This run uses the IHP SG13G2 PDK with a modified .lib file. The gates' delay, capacitance and power values were changed, so the results differ from those of the original IHP SG13G2. The other PDK files (.lef, .gds, wire RC) are unchanged.

`src/rtl/vga_scan_ctrl.sv`:
```
// VGA raster scan controller: pixel strobe divider, h/v counters, registered syncs, run/drain control.
// Optional completed-frame counter is built only when VGA_FRAME_CNT_EN is defined.
module vga_scan_ctrl #(
    parameter int CLK_DIV  = 2,
    parameter int H_ACTIVE = 640,
    parameter int H_FP     = 16,
    parameter int H_SYNC   = 96,
    parameter int H_BP     = 48,
    parameter int V_ACTIVE = 480,
    parameter int V_FP     = 10,
    parameter int V_SYNC   = 2,
    parameter int V_BP     = 33
) (
    input  logic        clk,
    input  logic        rst_n,
    input  logic        en,
    output logic        pix_ce,
    output logic [9:0]  hcount,
    output logic [9:0]  vcount,
    output logic        hsync,
    output logic        vsync,
    output logic        video_on,
    output logic        frame_start,
    output logic        busy,
    output logic [15:0] frame_cnt
);

    localparam int DIV_W = $clog2(CLK_DIV);
    localparam logic [DIV_W-1:0] DIV_LAST = DIV_W'(CLK_DIV - 1);
    localparam logic [9:0] H_LAST   = 10'(H_ACTIVE + H_FP + H_SYNC + H_BP - 1);
    localparam logic [9:0] V_LAST   = 10'(V_ACTIVE + V_FP + V_SYNC + V_BP - 1);
    localparam logic [9:0] H_ACT    = 10'(H_ACTIVE);
    localparam logic [9:0] V_ACT    = 10'(V_ACTIVE);
    localparam logic [9:0] HS_FIRST = 10'(H_ACTIVE + H_FP);
    localparam logic [9:0] HS_LAST  = 10'(H_ACTIVE + H_FP + H_SYNC - 1);
    localparam logic [9:0] VS_FIRST = 10'(V_ACTIVE + V_FP);
    localparam logic [9:0] VS_LAST  = 10'(V_ACTIVE + V_FP + V_SYNC - 1);

    typedef enum logic [1:0] {S_IDLE, S_RUN, S_DRAIN} state_t;

    state_t           state_q, state_d;
    logic [DIV_W-1:0] div_q, div_d;
    logic             pix_ce_q, pix_ce_d;
    logic [9:0]       hcount_q, hcount_d;
    logic [9:0]       vcount_q, vcount_d;
    logic             hsync_q, hsync_d;
    logic             vsync_q, vsync_d;
    logic             video_on_q, video_on_d;
    logic             frame_start_q, frame_start_d;
    logic             busy_q, busy_d;
    logic             last_pix;

    always_comb begin
        last_pix = pix_ce_q && (hcount_q == H_LAST) && (vcount_q == V_LAST);

        state_d = state_q;
        case (state_q)
            S_IDLE:  if (en) state_d = S_RUN;
            S_RUN:   if (!en) state_d = S_DRAIN;
            S_DRAIN: begin
                if (en)            state_d = S_RUN;
                else if (last_pix) state_d = S_IDLE;
            end
            default: state_d = S_IDLE;
        endcase

        hcount_d = hcount_q;
        vcount_d = vcount_q;
        if (pix_ce_q) begin
            if (hcount_q == H_LAST) begin
                hcount_d = '0;
                vcount_d = (vcount_q == V_LAST) ? '0 : vcount_q + 10'd1;
            end else begin
                hcount_d = hcount_q + 10'd1;
            end
        end

        // Divider restarts from zero on entry so the first pixel always lasts a full CLK_DIV clocks.
        if (state_d == S_IDLE || state_q == S_IDLE) div_d = '0;
        else if (div_q == DIV_LAST)                 div_d = '0;
        else                                        div_d = div_q + 1'b1;

        pix_ce_d      = (state_d != S_IDLE) && (div_d == DIV_LAST);
        hsync_d       = !((hcount_d >= HS_FIRST) && (hcount_d <= HS_LAST));
        vsync_d       = !((vcount_d >= VS_FIRST) && (vcount_d <= VS_LAST));
        video_on_d    = (state_d != S_IDLE) && (hcount_d < H_ACT) && (vcount_d < V_ACT);
        frame_start_d = ((state_q == S_IDLE) && (state_d == S_RUN)) ||
                        (last_pix && (state_d != S_IDLE));
        busy_d        = (state_d != S_IDLE);
    end

    always_ff @(posedge clk or negedge rst_n) begin
        if (!rst_n) begin
            state_q       <= S_IDLE;
            div_q         <= '0;
            pix_ce_q      <= 1'b0;
            hcount_q      <= '0;
            vcount_q      <= '0;
            hsync_q       <= 1'b1;
            vsync_q       <= 1'b1;
            video_on_q    <= 1'b0;
            frame_start_q <= 1'b0;
            busy_q        <= 1'b0;
        end else begin
            state_q       <= state_d;
            div_q         <= div_d;
            pix_ce_q      <= pix_ce_d;
            hcount_q      <= hcount_d;
            vcount_q      <= vcount_d;
            hsync_q       <= hsync_d;
            vsync_q       <= vsync_d;
            video_on_q    <= video_on_d;
            frame_start_q <= frame_start_d;
            busy_q        <= busy_d;
        end
    end

`ifdef VGA_FRAME_CNT_EN
    logic [15:0] frame_cnt_q, frame_cnt_d;

    always_comb begin
        frame_cnt_d = frame_cnt_q;
        if (last_pix) frame_cnt_d = frame_cnt_q + 16'd1;
    end

    always_ff @(posedge clk or negedge rst_n) begin
        if (!rst_n) frame_cnt_q <= '0;
        else        frame_cnt_q <= frame_cnt_d;
    end

    assign frame_cnt = frame_cnt_q;
`else
    assign frame_cnt = '0;
`endif

    assign pix_ce      = pix_ce_q;
    assign hcount      = hcount_q;
    assign vcount      = vcount_q;
    assign hsync       = hsync_q;
    assign vsync       = vsync_q;
    assign video_on    = video_on_q;
    assign frame_start = frame_start_q;
    assign busy        = busy_q;

endmodule

```
`config.mk`:
```
export PLATFORM = ihp-sg13g2
export DESIGN_NAME = vga_scan_ctrl
export DESIGN_NICKNAME = d
export VERILOG_FILES = /design/src/rtl/vga_scan_ctrl.sv
export SDC_FILE = /design/constraint.sdc
export NUM_CORES = 1
export LEC_CHECK = 0
export BUFFER_PORTS_ARGS = -buffer_cell sg13g2_buf_2
export CORE_MARGIN = 17
export CORE_UTILIZATION = 52
export DETAILED_ROUTE_END_ITERATION = 16
export GPL_TIMING_DRIVEN = 0
export LIB_FILES = /design/modified/sg13g2_stdcell_typ_1p20V_25C.lib
export PLACE_DENSITY_LB_ADDON = 0.25
export SYNTH_ARGS = -nofsm -noshare
export SYNTH_HDL_FRONTEND = slang
export SYNTH_SLANG_ARGS = --single-unit
export TNS_END_PERCENT = 5
```
`constraint.sdc`:
```
create_clock -name clk -period 1.2 [get_ports clk]
set_input_delay 0.06 -clock clk [delete_from_list [all_inputs] [get_ports clk]]
set_output_delay 0.06 -clock clk [all_outputs]
set_load 0.05 [all_outputs]
```
`ihp-sg13g2_excerpts/config.mk`:
```
# Excerpt of ihp-sg13g2/config.mk
# The design's config.mk overrides what is set with ?=.
export DONT_USE_CELLS += \
sg13g2_lgcp_1 \
sg13g2_sighold \
sg13g2_slgcp_1 \
sg13g2_dfrbp_2
export MIN_ROUTING_LAYER    ?= Metal2
export MAX_ROUTING_LAYER    ?= Metal5
```
`ihp-sg13g2_excerpts/tech.lef`:
```
# Excerpt of ihp-sg13g2/lef/sg13g2_tech.lef
LAYER Metal1
  TYPE ROUTING ;
  DIRECTION HORIZONTAL ;
  PITCH 0.42 ;
  WIDTH 0.16 ;
END Metal1
LAYER Metal2
  TYPE ROUTING ;
  DIRECTION VERTICAL ;
  PITCH 0.48 ;
  WIDTH 0.20 ;
END Metal2
LAYER Metal3
  TYPE ROUTING ;
  DIRECTION HORIZONTAL ;
  PITCH 0.42 ;
  WIDTH 0.20 ;
END Metal3
LAYER Metal4
  TYPE ROUTING ;
  DIRECTION VERTICAL ;
  PITCH 0.48 ;
  WIDTH 0.20 ;
END Metal4
LAYER Metal5
  TYPE ROUTING ;
  DIRECTION HORIZONTAL ;
  PITCH 0.42 ;
  WIDTH 0.20 ;
END Metal5
# Excerpt of ihp-sg13g2/lef/sg13g2_stdcell.lef
SITE CoreSite
  CLASS CORE ;
  SIZE 0.48 BY 3.78 ;
END CoreSite
```
`ihp-sg13g2_excerpts/setRC.tcl`:
```
# Excerpt of ihp-sg13g2/setRC.tcl
# Resistance in kohm and capacitance in pF, per um of wire. Final timing uses extracted values instead.
set_layer_rc -layer Metal2 -resistance 2.53519E-03 -capacitance 1.69121E-04
set_layer_rc -layer Metal3 -resistance 1.54329E-03 -capacitance 1.82832E-04
set_layer_rc -layer Metal4 -resistance 6.31424E-04 -capacitance 1.66454E-04
set_layer_rc -layer Metal5 -resistance 6.84051E-04 -capacitance 8.57431E-05
set_wire_rc -signal -resistance 2.07259E-03 -capacitance 1.73072E-04
set_wire_rc -clock -resistance 2.48603E-03 -capacitance 1.44812E-04
```
`ihp-sg13g2_excerpts/modified/cells.lib`:
```
/* modified .lib: these are not the original PDK's values */
/* An excerpt, not the whole library; the values are the modified ones that the flow read. It holds,
   for a selection of cell families, the type with the most total area after synthesis (run 1). Some
   cells of the worst setup path after synthesis (run 1) are included. Delay tables are given for
   some arcs of that path, cut to the rows and columns near its slews and loads. Of an arc's
   conditions, only those that set its delay on the path are kept. The other tables are samples, cut
   to their first index points. Other cells, attributes and tables are omitted. */
/* /design/modified/sg13g2_stdcell_typ_1p20V_25C.lib (modified) */
library (sg13g2_stdcell_typ_1p20V_25C) {
  delay_model : table_lookup;
  capacitive_load_unit (1,pf);
  leakage_power_unit : "1pW";
  time_unit : "1ns";
  voltage_unit : "1V";
  nom_voltage : 1.2;
  power_lut_template (POWER_7x7ds1) {
    variable_1 : input_transition_time;
    variable_2 : total_output_net_capacitance;
  }
  lu_table_template (TIMING_DELAY_7x7ds1) {
    variable_1 : input_net_transition;
    variable_2 : total_output_net_capacitance;
  }
  power_lut_template (passive_POWER_7x1ds1) {
    variable_1 : input_transition_time;
  }
  cell (sg13g2_a221oi_1) {
    area : 14.5152;
    cell_leakage_power : 121.549;
    pin (Y) {
      direction : "output";
      function : "!((A1*A2)+(B1*B2)+C1)";
      timing () {
        related_pin : "B1";
        timing_sense : negative_unate;
        timing_type : combinational;
        when : "(A1 * !A2 * B2 * !C1)";
        cell_fall (TIMING_DELAY_7x7ds1) {
          index_1 ("0.0186, 0.0966");
          index_2 ("0.001, 0.0234");
          values ( \
            "0.0301611, 0.0927584", \
            "0.0509752, 0.120692" \
          );
        }
      }
    }
    pin (A1) {
      direction : "input";
      capacitance : 0.00302588;
    }
    pin (A2) {
      direction : "input";
      capacitance : 0.00306252;
    }
    pin (B1) {
      direction : "input";
      capacitance : 0.00298302;
    }
    pin (B2) {
      direction : "input";
      capacitance : 0.003081;
    }
    pin (C1) {
      direction : "input";
      capacitance : 0.00291302;
    }
  }
  cell (sg13g2_and2_2) {
    area : 10.8864;
    pin (X) {
      direction : "output";
      function : "(A*B)";
      timing () {
        related_pin : "A";
        timing_sense : positive_unate;
        timing_type : combinational;
        cell_rise (TIMING_DELAY_7x7ds1) {
          index_1 ("0.0186, 0.0966");
          index_2 ("0.001, 0.0468");
          values ( \
            "0.0640229, 0.124727", \
            "0.0923848, 0.153746" \
          );
        }
      }
    }
    pin (A) {
      direction : "input";
      capacitance : 0.00291944;
    }
    pin (B) {
      direction : "input";
      capacitance : 0.0029362;
    }
  }
  cell (sg13g2_and4_1) {
    area : 14.5152;
    cell_leakage_power : 167.1;
    pin (X) {
      direction : "output";
      function : "(A*B*C*D)";
      timing () {
        related_pin : "C";
        timing_sense : positive_unate;
        timing_type : combinational;
        cell_rise (TIMING_DELAY_7x7ds1) {
          index_1 ("0.0186, 0.0966, 0.174");
          index_2 ("0.001, 0.0234, 0.039");
          values ( \
            "0.105828, 0.170736, 0.205929", \
            "0.127908, 0.193041, 0.228484", \
            "0.144738, 0.210766, 0.246304" \
          );
        }
      }
    }
    pin (A) {
      direction : "input";
      capacitance : 0.00272524;
    }
    pin (B) {
      direction : "input";
      capacitance : 0.00287016;
    }
    pin (C) {
      direction : "input";
      capacitance : 0.00286487;
    }
    pin (D) {
      direction : "input";
      capacitance : 0.00287402;
    }
  }
  cell (sg13g2_buf_1) {
    area : 7.2576;
    cell_leakage_power : 59.5712;
    pin (X) {
      direction : "output";
      function : "A";
      internal_power () {
        related_pin : "A";
        rise_power (POWER_7x7ds1) {
          index_1 ("0.0186, 0.0966, 0.174");
          index_2 ("0.001, 0.0234, 0.039");
          values ( \
            "0.00645729, 0.00692059, 0.0069087", \
            "0.00615065, 0.00653039, 0.00661718", \
            "0.00619358, 0.00647215, 0.00648189" \
          );
        }
      }
    }
    pin (A) {
      direction : "input";
      capacitance : 0.00291977;
    }
  }
  cell (sg13g2_buf_4) {
    area : 14.5152;
    pin (X) {
      direction : "output";
      function : "A";
      timing () {
        related_pin : "A";
        timing_sense : positive_unate;
        timing_type : combinational;
        cell_rise (TIMING_DELAY_7x7ds1) {
          index_1 ("0.0186, 0.0966");
          index_2 ("0.001, 0.0936");
          values ( \
            "0.0396831, 0.0820243", \
            "0.0630347, 0.106038" \
          );
        }
      }
    }
    pin (A) {
      direction : "input";
      capacitance : 0.00477577;
    }
  }
  cell (sg13g2_dfrbpq_1) {
    area : 48.9888;
    cell_leakage_power : 352.256;
    pin (Q) {
      direction : "output";
      function : "IQ";
      timing () {
        related_pin : "CLK";
        timing_sense : non_unate;
        timing_type : rising_edge;
        cell_rise (TIMING_DELAY_7x7ds1) {
          index_1 ("0.0186, 0.0966");
          index_2 ("0.039, 0.0648, 0.108");
          values ( \
            "0.243682, 0.309803, 0.419781", \
            "0.278883, 0.344674, 0.454726" \
          );
        }
      }
    }
    pin (CLK) {
      direction : "input";
      capacitance : 0.00296356;
      internal_power () {
        rise_power (passive_POWER_7x1ds1) {
          index_1 ("0.0186, 0.0966");
          values ( \
            "0.0112677, 0.0108737" \
          );
        }
      }
    }
    pin (D) {
      direction : "input";
      capacitance : 0.00151899;
    }
    pin (RESET_B) {
      direction : "input";
      capacitance : 0.00544273;
    }
    ff (IQ,IQN) {
      clear : "RESET_B'";
      clocked_on : "CLK";
      next_state : "D";
    }
  }
  cell (sg13g2_inv_1) {
    area : 5.4432;
    cell_leakage_power : 54.8128;
    pin (Y) {
      direction : "output";
      function : "!(A)";
      timing () {
        related_pin : "A";
        timing_sense : negative_unate;
        timing_type : combinational;
        cell_rise (TIMING_DELAY_7x7ds1) {
          index_1 ("0.0186, 0.0966, 0.174");
          index_2 ("0.001, 0.0234, 0.039");
          values ( \
            "0.010488, 0.0432974, 0.0653499", \
            "0.020315, 0.0649633, 0.0878944", \
            "0.0252242, 0.0821253, 0.107731" \
          );
        }
      }
    }
    pin (A) {
      direction : "input";
      capacitance : 0.00301082;
    }
  }
  cell (sg13g2_mux2_1) {
    area : 18.144;
    cell_leakage_power : 216.778;
    pin (X) {
      direction : "output";
      function : "(!S*A0)+(S*A1)";
      timing () {
        related_pin : "A0";
        timing_sense : positive_unate;
        timing_type : combinational;
        cell_rise (TIMING_DELAY_7x7ds1) {
          index_1 ("0.0186, 0.0966, 0.174");
          index_2 ("0.001, 0.0234, 0.039");
          values ( \
            "0.0412141, 0.0780547, 0.101211", \
            "0.0597405, 0.0967547, 0.119962", \
            "0.0723476, 0.109828, 0.133109" \
          );
        }
      }
    }
    pin (A0) {
      direction : "input";
      capacitance : 0.0035313;
    }
    pin (A1) {
      direction : "input";
      capacitance : 0.00366345;
    }
    pin (S) {
      direction : "input";
      capacitance : 0.00641389;
    }
  }
  cell (sg13g2_nand2_1) {
    area : 7.2576;
    cell_leakage_power : 62.5591;
    pin (Y) {
      direction : "output";
      function : "!(A*B)";
    }
    pin (A) {
      direction : "input";
      capacitance : 0.00271277;
    }
    pin (B) {
      direction : "input";
      capacitance : 0.00279943;
    }
  }
  cell (sg13g2_nand2b_1) {
    area : 9.072;
    pin (Y) {
      direction : "output";
      function : "!(!A_N*B)";
      timing () {
        related_pin : "A_N";
        timing_sense : positive_unate;
        timing_type : combinational;
        cell_fall (TIMING_DELAY_7x7ds1) {
          index_1 ("0.0186, 0.0966, 0.174");
          index_2 ("0.001, 0.0234, 0.039");
          values ( \
            "0.0526263, 0.133296, 0.187123", \
            "0.0796808, 0.160849, 0.214805", \
            "0.0964656, 0.177883, 0.231841" \
          );
        }
      }
    }
    pin (A_N) {
      direction : "input";
      capacitance : 0.00210765;
    }
    pin (B) {
      direction : "input";
      capacitance : 0.00284385;
    }
  }
  cell (sg13g2_nor3_1) {
    area : 9.072;
    cell_leakage_power : 68.4606;
    pin (Y) {
      direction : "output";
      function : "!(A+B+C)";
      timing () {
        related_pin : "A";
        timing_sense : negative_unate;
        timing_type : combinational;
        cell_rise (TIMING_DELAY_7x7ds1) {
          index_1 ("0.0186, 0.0966");
          index_2 ("0.001, 0.0234, 0.039");
          values ( \
            "0.0399186, 0.143313, 0.214314", \
            "0.0532168, 0.157552, 0.228775" \
          );
        }
      }
    }
    pin (A) {
      direction : "input";
      capacitance : 0.00319164;
    }
    pin (B) {
      direction : "input";
      capacitance : 0.0032036;
    }
    pin (C) {
      direction : "input";
      capacitance : 0.00307269;
    }
  }
  cell (sg13g2_o21ai_1) {
    area : 9.072;
    cell_leakage_power : 79.7832;
    pin (Y) {
      direction : "output";
      function : "!((A1+A2)*B1)";
      timing () {
        related_pin : "A1";
        timing_sense : negative_unate;
        timing_type : combinational;
        cell_rise (TIMING_DELAY_7x7ds1) {
          index_1 ("0.0186, 0.0966");
          index_2 ("0.001, 0.0234");
          values ( \
            "0.0441154, 0.147594", \
            "0.0629299, 0.168981" \
          );
        }
      }
    }
    pin (A1) {
      direction : "input";
      capacitance : 0.00313554;
    }
    pin (A2) {
      direction : "input";
      capacitance : 0.00310676;
    }
    pin (B1) {
      direction : "input";
      capacitance : 0.00298496;
    }
  }
  cell (sg13g2_or4_1) {
    area : 14.5152;
    cell_leakage_power : 127.832;
    pin (X) {
      direction : "output";
      function : "(A+B+C+D)";
      timing () {
        related_pin : "A";
        timing_sense : positive_unate;
        timing_type : combinational;
        cell_rise (TIMING_DELAY_7x7ds1) {
          index_1 ("0.0186, 0.0966");
          index_2 ("0.001, 0.0234, 0.039");
          values ( \
            "0.0520135, 0.105637, 0.13966", \
            "0.0851851, 0.138691, 0.172725" \
          );
        }
      }
    }
    pin (A) {
      direction : "input";
      capacitance : 0.00284664;
    }
    pin (B) {
      direction : "input";
      capacitance : 0.00274687;
    }
    pin (C) {
      direction : "input";
      capacitance : 0.00271083;
    }
    pin (D) {
      direction : "input";
      capacitance : 0.00262052;
    }
  }
  cell (sg13g2_tielo) {
    area : 7.2576;
    cell_leakage_power : 61.8974;
    pin (L_LO) {
      direction : "output";
      function : "0";
    }
  }
  cell (sg13g2_xnor2_1) {
    area : 14.5152;
    cell_leakage_power : 146.075;
    pin (Y) {
      direction : "output";
      function : "!(A^B)";
      timing () {
        related_pin : "A";
        timing_sense : non_unate;
        timing_type : combinational;
        cell_rise (TIMING_DELAY_7x7ds1) {
          index_1 ("0.0186, 0.0966, 0.174");
          index_2 ("0.001, 0.0234, 0.039");
          values ( \
            "0.0299179, 0.102528, 0.151991", \
            "0.0450658, 0.120221, 0.169883", \
            "0.054476, 0.135502, 0.185594" \
          );
        }
      }
      internal_power () {
        related_pin : "B";
        rise_power (POWER_7x7ds1) {
          index_1 ("0.0186, 0.0966, 0.174");
          index_2 ("0.001, 0.0234, 0.039");
          values ( \
            "0.00954559, 0.00950592, 0.00928936", \
            "0.00914096, 0.00933014, 0.00928417", \
            "0.00914766, 0.00934687, 0.00928088" \
          );
        }
      }
    }
    pin (A) {
      direction : "input";
      capacitance : 0.00539692;
    }
    pin (B) {
      direction : "input";
      capacitance : 0.00488478;
    }
  }
}
```
# results with the modified .lib
Use of the excerpt's cells after synthesis (run 1)
- cells by type (cell type ; count ; total area (µm²)):
    dfrbpq_1 ; 28 ; 1371.7
    xnor2_1 ; 9 ; 130.6
    buf_1 ; 17 ; 123.4
    nand2_1 ; 14 ; 101.6
    and4_1 ; 6 ; 87.1
    o21ai_1 ; 9 ; 81.6
    a221oi_1 ; 5 ; 72.6
    nor3_1 ; 7 ; 63.5
    inv_1 ; 10 ; 54.4
    mux2_1 ; 1 ; 18.1
    nand2b_1 ; 2 ; 18.1
    buf_4 ; 1 ; 14.5
    or4_1 ; 1 ; 14.5
    and2_2 ; 1 ; 10.9
    tielo ; 1 ; 7.3
    other types (16) ; 47 ; 504.4
    total ; 159 ; 2674.4

Cell delays on the worst setup path before layout (run 1)
OpenSTA, ideal clock, no wires.
- kind: register -> register
- clock arrival at the launching flip-flop: 0.0000 ns
- arc by arc (cell type ; pins ; edge in and out ; slew at the input (ns) ; fanout ; load capacitance (pF) ; cell delay (ns) ; output arrival (ns)):
    dfrbpq_1 ; CLK->Q ; rise->rise ; 0.0000 ; 7 ; 0.0697 ; 0.3140 ; 0.3140
    and4_1 ; D->X ; rise->rise ; 0.2656 ; 1 ; 0.0050 ; 0.1732 ; 0.4872
    buf_4 ; A->X ; rise->rise ; 0.0399 ; 7 ; 0.0248 ; 0.0570 ; 0.5441
    and2_2 ; A->X ; rise->rise ; 0.0238 ; 7 ; 0.0201 ; 0.0912 ; 0.6354
    and4_1 ; C->X ; rise->rise ; 0.0459 ; 3 ; 0.0108 ; 0.1420 ; 0.7773
    a221oi_1 ; B1->Y ; rise->fall ; 0.0571 ; 1 ; 0.0021 ; 0.0436 ; 0.8210
    nand2b_1 ; A_N->Y ; fall->fall ; 0.0532 ; 1 ; 0.0015 ; 0.0666 ; 0.8875
- data arrival time: 0.8875 ns
- required time: 1.0906 ns
- setup slack: 0.2031 ns

# results with the modified .lib
==> reports/qor.csv, run 1 <==
metric,value,unit
synth_area_per_cell,16.8,sq um
post_synth_and_or_nand_nor_area_fraction,24.7,%
synth-seq-area-share,51.3,%
route.antenna.remaining_nets,0,
pin_count,45,
synth_warnings,1,
clock_tree.buffer_depth,2,
slew_violations,0,
clock_input_transition_at_the_sequential_cells_of_the_worst_setup_and_hold_paths,0.03,ns
post_synth_num_cell_types,31,
core_area,4830,sq um
critical_path_peak_fanout,8,
detailed_place_hpwl,3920,um
die-area,11200,sq um
drv_fanout,0,
syn_to_final_growth,18.5,%
place.detailed.instances,210,
post-synth-top-area-cell,dfrbpq_1,
cts.sinks,28,
yosys.area_share.xor_xnor,7.60,%
synthMuxAreaShare,0.678,%
slew-limit-headroom,89.7,%
synth-main-ff-cell,dfrbpq_1,
post_drt_wl_per_cell,23.6,um
fin_crit_sh,82.9,%
worst-endpoint-arrival,0.98,ns
r2r_cells,6,
power.ir.vdd_worst,8.91,mV
result_of_the_run,"finished, final reports clean",
report.final.hold_viol_count,0,
power-per-cell-area,775,nW/um^2
post-cts-setup-buffers,0,
initial_utilization,55.3,%
floorplan.die.width,106,um
grt_usage,6.52,%
global_route_wire_length_before_repair,7890,um
period_needed,0.994,ns
cts_hold_buffers,0,
grt_max_degree,9,
number_of_standard_cell_rows_in_the_floorplan,18,
drv.max_cap_violation_count,0,
die_h,106,um
synth.top_cells.by_area,"dfrbpq_1 (51%), xnor2_1 (4.9%), buf_1 (4.6%)",
cts_made_buffers,5,
route.vias.total,1258,
tightest_slew,0.258,ns
max_freq,1010,MHz
clock_tree.htree_level_count,2,
via_count_of_the_first_global_routing_pass,1288,
setup-tns-final,0,ns
power_leakage,112,nW
n_antenna_cell,0,
ys_ff_latch,28,
whs_path_depth,2,
drt_pass1_iterations,4,
cts_resized,0,
main_combinational_cell_family_by_area_after_synthesis,simple AND/OR/NAND/NOR gates,
port-buffer-count,28,
detail_route.drc_violations,0,
setup.worst_path.class,reg -> reg,
crit_path_end_kind,register,
layout.nets,220,
synth_largest_type_area_fraction,51.3,%
setup.worst_path.start_class,register,
commonest_cells_after_routing_fill_and_taps_aside,"dfrbpq_1 (28), buf_2 (28), buf_1 (25)",
grt_antenna_before_repair,0,
tritoncts,built,
total_number_of_tap_cells,0,
synth_compound_area_share,8.28,%
dr.first_iter.drc_count,70,
layout.cells.non_filler,215,
totalWireLength,5060,um
overflow,0,
clkLatencyLatePin,0.11,ns
worstHoldPathType,in -> reg,
fin_worst_skew,0.00144,ns
synth_cell_area,2670,sq um
r2r_setup_slack,0.21,ns
clk_root_buffer_cell,buf_4,
vias_per_cell,5.85,
postSynthCellCount,159,
unrepaired_setup_endpoints_after_global_routing,false,
gp_congestion,0.582,
timing.critical_path.required,1.19,ns
setup_viol_count_final,0,
drive_above_1_share,18.6,%
## cells by family (layout without fill, tap and decap cells)
group	Yosys count	in the layout
AO/OA/AOI/OAI	21	21
XOR/XNOR	14	14
buffers and inverters	28	69
flip-flops	28	28
multiplexers	1	1
other	1	16
AND/OR/NAND/NOR	66	66
## final cells by class
type,instances,area [sq um]
fill,251,1670
sequential,28,1370
multi-input combinational,102,1100
timing repair buffer,36,312
buffer,18,138
tie,16,116
clock buffer,5,72.6
inverter,10,54.4
## synth_stat cells, types with 6 or more instances
cell type / count
nand4_1: 8
nand3_1: 6
nand2_1: 14
dfrbpq_1: 28
xnor2_1: 9
o21ai_1: 9
buf_1: 17
nor2_1: 6
inv_1: 10
nor3_1: 7
and4_1: 6
a21oi_1: 6
## power by group
group,total (mW),internal (mW),switching [mW]
Clock,0.373,0.175,0.198
Sequential,1.55,1.45,0.0980
Combinational,0.534,0.168,0.366
Total,2.46,1.79,0.662
## flip-flops by register name, indices dropped and copies added (netlist names)
name         cells
state_q          2
busy             1
video_on         1
div_q            1
hsync            1
frame_start      1
vsync            1
hcount          10
vcount          10
## layer usage
metal   global-route usage [%]  routed length [um]
Metal2                    16.4                2690
Metal3                    10.3                2250
Metal4                   0.132                 121
Metal5                       0                   0
## metrics by stage
stage / instance area, sq um / worst slack (ns) / hold slack [ns] / util (%) / power (mW)
3_5_place_dp: 3100 / 0.257 / 0.158 / 64.0 / 2.09
5_1_grt: 3170 / 0.139 / 0.0390 / 65.5 / 2.54
6_report: 3170 / 0.206 / 0.0451 / 65.5 / 2.46
3_3_place_gp: 3040 / 0.262 / 0.153 / 62.8 / 2.07
2_1_floorplan: 2780 / 0.203 / 0.103 / - / 1.92
4_1_cts: 3170 / 0.224 / 0.0419 / 65.5 / 2.47
## final timing paths
kind | startpoint | endpoint
max | hcount[5] | vsync
min | en | state_q[1]
max reg2reg | hcount[5] | vsync
min reg2reg | hcount[8] | hcount[8]
max in group asynchronous | rst_n | busy
min in group asynchronous | rst_n | video_on
## critical path: stages, from the launching register on
cell	delay (ns)
dfrbpq_1	0.16
buf_1	0.08
nor2_2	0.06
nand4_1	0.25
nor4_1	0.13
xor2_1	0.08
a221oi_1	0.10
Power figures use the tool's default switching activity.
==> run 2: changes to the inputs <==
- CORE_UTILIZATION: 52 -> 47
- clock period: 1.2 -> 0.8 ns (I/O delays scaled with it)
# results with the modified .lib
==> run 2 against run 1 <==
The run now ends with setup timing unresolved. Routed wire length rose by 5.4%. Clock skew is 0.00076 ns higher. Register-to-register slack lost 0.24 ns. Die area up 7.2%. Global-route usage rose by 0.060 points. First-iteration DRC count increased by 54%. Cell count is 8.8% higher. Sequential share of layout area is 1.8 points lower. Cell area grew 6.7%. Critical path depth did not move. Critical path type unchanged.
==> reports/qor.csv, run 2 (synthesized netlist as in run 1, its figures left out) <==
metric,value,unit
clkLatencyLatePin,0.11,ns
clk_root_buffer_cell,buf_4,
cts.sinks,28,
clock_input_transition_at_the_sequential_cells_of_the_worst_setup_and_hold_paths,0.03,ns
crit_path_cell_trace,"and4_1, buf_4, and2_2, and4_1, a221oi_1, nand2b_1",
global_route_wire_length_before_repair,8780,um
power_leakage,133,nW
r2r_cells,6,
post_drt_wl_per_cell,22.8,um
post-route-worst-setup-slack,-0.0329,ns
worst_hold_slack,0.0270,ns
grt_max_degree,9,
slew_violations,0,
route.antenna.remaining_nets,0,
register_area,1400,sq um
layout.cells.non_filler,234,
worst-endpoint-arrival,0.83,ns
via_count_of_the_first_global_routing_pass,1393,
floorplan.die.width,109,um
initial_utilization,49.7,%
setup_viol_count_final,6,
commonest_cells_after_routing_fill_and_taps_aside,"buf_1 (38), buf_2 (33), dfrbpq_2 (18)",
fin_crit_sh,104,%
setup-tns-final,-0.119,ns
period_needed,0.833,ns
number_of_standard_cell_rows_in_the_floorplan,19,
hold-path-endpoint,state_q[1],
multi_input_gate_area_in_the_final_layout,1130,sq um
power.ir.vdd_worst,7.24,mV
route.vias.total,1316,
setup.worst_path.class,reg -> reg,
result_of_the_run,finished with violations,
slew-limit-headroom,94.6,%
place.detailed.instances,210,
layout.nets,236,
grt_usage,6.58,%
clock_tree.htree_level_count,2,
grt_antenna_before_repair,0,
critical_path.most_common_cell,and4_1,
detail_route.drc_violations,0,
violations,setup timing,
cts_made_buffers,5,
fillers,297,
hold_path.startpoint,en,
drv_fanout,0,
gp_congestion,0.555,
report.final.hold_viol_count,0,
power-per-cell-area,1150,nW/um^2
totalWireLength,5340,um
overflow,0,
tightest_slew,0.134,ns
pin_count,45,
whs_path_depth,2,
die_h,109,um
tritoncts,built,
n_antenna_cell,0,
critical-path-slowest-cell,dfrbpq_2,
worstHoldPathType,in -> reg,
detailed_place_hpwl,3990,um
reg2reg_from,hcount[2],
unrepaired_setup_endpoints_after_global_routing,true,
drt_pass1_iterations,4,
max_freq,1200,MHz
core_area,5380,sq um
final_common_cell,buf_1,
fin_worst_skew,0.00220,ns
syn_to_final_growth,26.4,%
r2r_setup_slack,-0.03,ns
max_stage_delay,0.17,ns
drv.max_cap_violation_count,0,
drive_above_1_share,30.3,%
worst_r2r_endpoint,vcount[3],
clock_tree.buffer_depth,2,
total_number_of_tap_cells,0,
critical_path_peak_fanout,6,
port-buffer-count,28,
crit_path_end_kind,register,
timing.critical_path.required,0.80,ns
setup.worst_path.start_class,register,
die-area,12000,sq um
vias_per_cell,5.62,
dr.first_iter.drc_count,108,
[run 2: stage by stage]
step	setup slack [ns]	power, mW	utilization [%]	instance area (sq um)
2_1_floorplan	-0.0942	2.91	-	2800
3_3_place_gp	-0.0906	3.14	56.8	3060
3_5_place_dp	-0.140	3.18	57.9	3120
4_1_cts	-0.0118	3.88	62.0	3330
5_1_grt	-0.0831	4.03	62.9	3380
6_report	-0.0329	3.88	62.9	3380
[run 2: how the worst max path moves through the flow]
stage / cells past startpoint / start / slack (ns) / end
final: 6 / hcount[2] / -0.03 / vcount[3]
after global routing: 6 / hcount[2] / -0.08 / vcount[3]
after CTS: 6 / hcount[2] / -0.01 / vcount[2]
after detailed placement: 6 / hcount[5] / -0.14 / vsync
after global placement: 5 / hcount[5] / -0.09 / vsync
after floorplan: 6 / hcount[0] / -0.09 / vcount[3]
[run 2: where the power goes]
part | total [mW] | switching (mW) | internal, mW
registers | 2.31 | 0.0985 | 2.21
clock network | 0.625 | 0.314 | 0.311
logic | 0.943 | 0.625 | 0.318
[run 2: what timing repair did]
| action | CTS | global route |
|---|---|---|
| pin swaps | 9 | 10 |
| hold buffers | 0 | 0 |
| hold endpoints to repair | 0 | 0 |
| setup buffers | 13 | 3 |
| endpoints found under the setup margin | 17 | 12 |
| gates resized for setup | 9 | 11 |
[run 2: final cells by class]
type	instances	share of cell area [%]
sequential	28	41.5
multi-input combinational	102	33.3
timing repair buffer	52	13.1
buffer	18	4.13
tie	16	3.44
clock buffer	8	2.79
inverter	10	1.66
[run 2: worst max-delay path: cells and delay by family (launching register included)]
family          cells  cell delay [ns]
simple gates        4             0.45
flops               1             0.17
buf+inv             1             0.06
compound gates      1             0.05
[run 2: routing by layer]
layer | routed length, um | share of wire, % | GRT usage, %
Metal2 | 2810 | 53 | 17.0
Metal4 | 254 | 4.8 | 0.281
Metal5 | 15 | 0.28 | 0
Metal3 | 2260 | 42 | 9.98
==> run 3: changes to the inputs <==
- ABC_AREA: not set -> 1
- CORE_UTILIZATION: 47 -> 48
# results with the modified .lib
==> run 3 against run 2 <==
The run still ends with setup timing unresolved. Combinational power fell by 2%. Maximum frequency rose by 2.9%. Area after synthesis increased by 9.8%. Flip-flop and latch count is the same. Cell area rose by 8.5%. Register-to-register slack gained 0.02 ns. Via count grew 2.8%. Worst setup slack gained 0.024 ns. Clock skew up 0.0020 ns. Die area is 5.1% higher. Critical path type unchanged. Largest cell class unchanged. Largest power group unchanged.
==> reports/qor.csv, run 3 <==
metric,value,unit
result_of_the_run,finished with violations,
violations,setup timing,
netlist_top_cells_count,"inv_1 (42), nor2_1 (31), dfrbpq_1 (28)",
post_drt_wl_per_cell,19.5,um
final_common_cell,buf_1,
clkLatencyLatePin,0.11,ns
drive_above_1_share,34.5,%
ys_ff_latch,28,
floorplan.die.width,112,um
main_combinational_cell_family_by_area_after_synthesis,simple AND/OR/NAND/NOR gates,
synth_largest_type_area_fraction,46.7,%
metal4_length,90,um
yosys.area_share.xor_xnor,2.97,%
top_cell_family_by_delay_on_the_critical_path,simple AND/OR/NAND/NOR gates,
cp.buffers_inverters,2,
report.final.hold_viol_count,0,
post-route-worst-setup-slack,-0.00941,ns
slew_violations,0,
totalWireLength,5540,um
setup_viol_count_final,3,
post-synth-top-area-cell,dfrbpq_1,
grt_max_degree,9,
yosys.cell_count.top_type,inv_1,
setup-tns-final,-0.0158,ns
period_needed,0.809,ns
total_number_of_tap_cells,0,
cts_made_buffers,5,
overflow,0,
synth_compound_area_share,3.65,%
via_count_of_the_first_global_routing_pass,1387,
synth-main-ff-cell,dfrbpq_1,
synth-seq-area-share,46.7,%
number_of_standard_cell_rows_in_the_floorplan,20,
core_area,5880,sq um
critical-path-slowest-cell,dfrbpq_2,
setup.worst_path.start_class,register,
crit_path_cell_trace,"nand2_2, nor3_2, nand2_2, nor4_2, buf_2, nor3_2, nor2b_1, inv_2, nor2_2, nor3_2",
routedLengthmetal2,3120,um
die-area,12600,sq um
route.vias.total,1353,
cts.sinks,28,
synth_cell_area,2940,sq um
dp_slack,0.00793,ns
fin_crit_sh,101,%
postSynthCellCount,206,
layout.nets,286,
power.ir.vdd_worst,7.09,mV
clock_tree.htree_level_count,2,
syn_to_final_growth,24.9,%
synth_area_per_cell,14.3,sq um
critical_path_peak_fanout,5,
post_synth_num_cell_types,23,
clock_input_transition_at_the_sequential_cells_of_the_worst_setup_and_hold_paths,0.03,ns
r2r_setup_slack,-0.009,ns
max_stage_delay,0.20,ns
max_freq,1240,MHz
drt_pass1_iterations,4,
setup.worst_path.class,reg -> reg,
tightest_slew,0.141,ns
synthMuxAreaShare,0,%
grt_antenna_before_repair,0,
commonest_cells_after_routing_fill_and_taps_aside,"buf_1 (44), inv_1 (40), nor2_1 (29), buf_2 (29), tielo (16)",
unrepaired_setup_endpoints_after_global_routing,true,
critical_path.most_common_cell,nor3_2,
timing.critical_path.required,0.81,ns
drv.max_cap_violation_count,0,
slew-limit-headroom,94.4,%
pin_count,45,
clk_root_buffer_cell,buf_4,
n_antenna_cell,0,
post_synth_and_or_nand_nor_area_fraction,33.7,%
route.antenna.remaining_nets,0,
detailed_place_hpwl,4080,um
power_leakage,146,nW
fin_worst_skew,0.00419,ns
global_route_wire_length_before_repair,8210,um
grt_usage,5.94,%
port-buffer-count,28,
power-per-cell-area,1060,nW/um^2
detail_route.drc_violations,0,
worst-endpoint-arrival,0.82,ns
initial_utilization,49.9,%
metal3_wirelength,2330,um
die_h,112,um
crit_path_end_kind,register,
vias_per_cell,4.76,
tritoncts,built,
clock_tree.buffer_depth,2,
dr.first_iter.drc_count,68,
synth.top_cells.by_area,"dfrbpq_1 (47%), inv_1 (7.8%), nor2_1 (7.7%)",
synth_warnings,1,
drv_fanout,0,
gp_congestion,0.504,
worstHoldPathType,in -> reg,
-- run 3: cell types whose count changed in the layout (fill, tap and decap cells not counted), moves of 5 or more --
cell / before / now
a221oi_1: 5 / 0
nor2_1: 6 / 29
buf_1: 38 / 44
o21ai_1: 9 / 1
inv_1: 9 / 40
nand2_1: 13 / 8
nand2_2: 2 / 9
nor3_2: 0 / 13
inv_2: 1 / 6
nand4_1: 8 / 0
nor2_2: 2 / 13
-- run 3: routing by layer --
layer   track usage, %  share of wire (%)
Metal2            15.1                 56
Metal3            9.31                 42
Metal4               0                1.6
Metal5               0                  0
-- run 3: layout make-up --
cell class                 count  area (sq um)
sequential                    28          1400
inverter                      46           261
tie                           16           116
timing repair buffer          55           459
buffer                        16           116
multi-input combinational    115          1220
clock buffer                   8          94.3
fill                         326          2210
-- run 3: worst register-to-register path, stage delays in order (launching register included) --
cell and delay (ns):
dfrbpq_2 0.20, nand2_2 0.07, nor3_2 0.08, nand2_2 0.07
nor4_2 0.11, buf_2 0.06, nor3_2 0.02, nor2b_1 0.04
inv_2 0.02, nor2_2 0.03, nor3_2 0.01
-- run 3: logic make-up (layout without fill, tap and decap cells) --
group / after synthesis / count (layout)
and+or+nand+nor: 98 / 98
buffers and inverters: 62 / 125
DFF: 28 / 28
AOI/OAI and AO/OA: 11 / 11
xor gates and xnor gates: 6 / 6
other: 1 / 16
-- run 3: repair_timing --
item                                    CTS  global route
pin swaps                                 1            12
setup buffers                             2            20
gates resized for setup                   0            12
endpoints found under the hold margin     0             0
hold buffers                              0             0
endpoints found under the setup margin    1             6
-- run 3: worst paths after layout --
kind | startpoint | to | cells past startpoint
setup / recovery | div_q | video_on | 10
hold / removal | en | state_q[0] | 3
setup reg to reg | div_q | video_on | 10
hold reg to reg | hcount[1] | hcount[1] | 1
max in group asynchronous | rst_n | hcount[0] | 3
min in group asynchronous | rst_n | hcount[6] | 3
-- run 3: stage by stage --
step | hold slack, ns | total power, mW | utilization (%) | cells | area, sq um
6_report | 0.0482 | 3.90 | 62.4 | 284 | 3670
2_1_floorplan | 0.102 | 2.99 | - | 221 | 3070
5_1_grt | 0.0467 | 4.06 | 62.4 | 284 | 3670
3_5_place_dp | 0.149 | 3.23 | 57.1 | 254 | 3360
3_3_place_gp | 0.150 | 3.21 | 56.5 | 249 | 3320
4_1_cts | 0.0352 | 3.88 | 59.0 | 264 | 3470
-- run 3: report_power, final --
group	internal [mW]	total (mW)	switching, mW
registers	2.20	2.34	0.134
clock network	0.311	0.636	0.325
logic	0.298	0.928	0.630
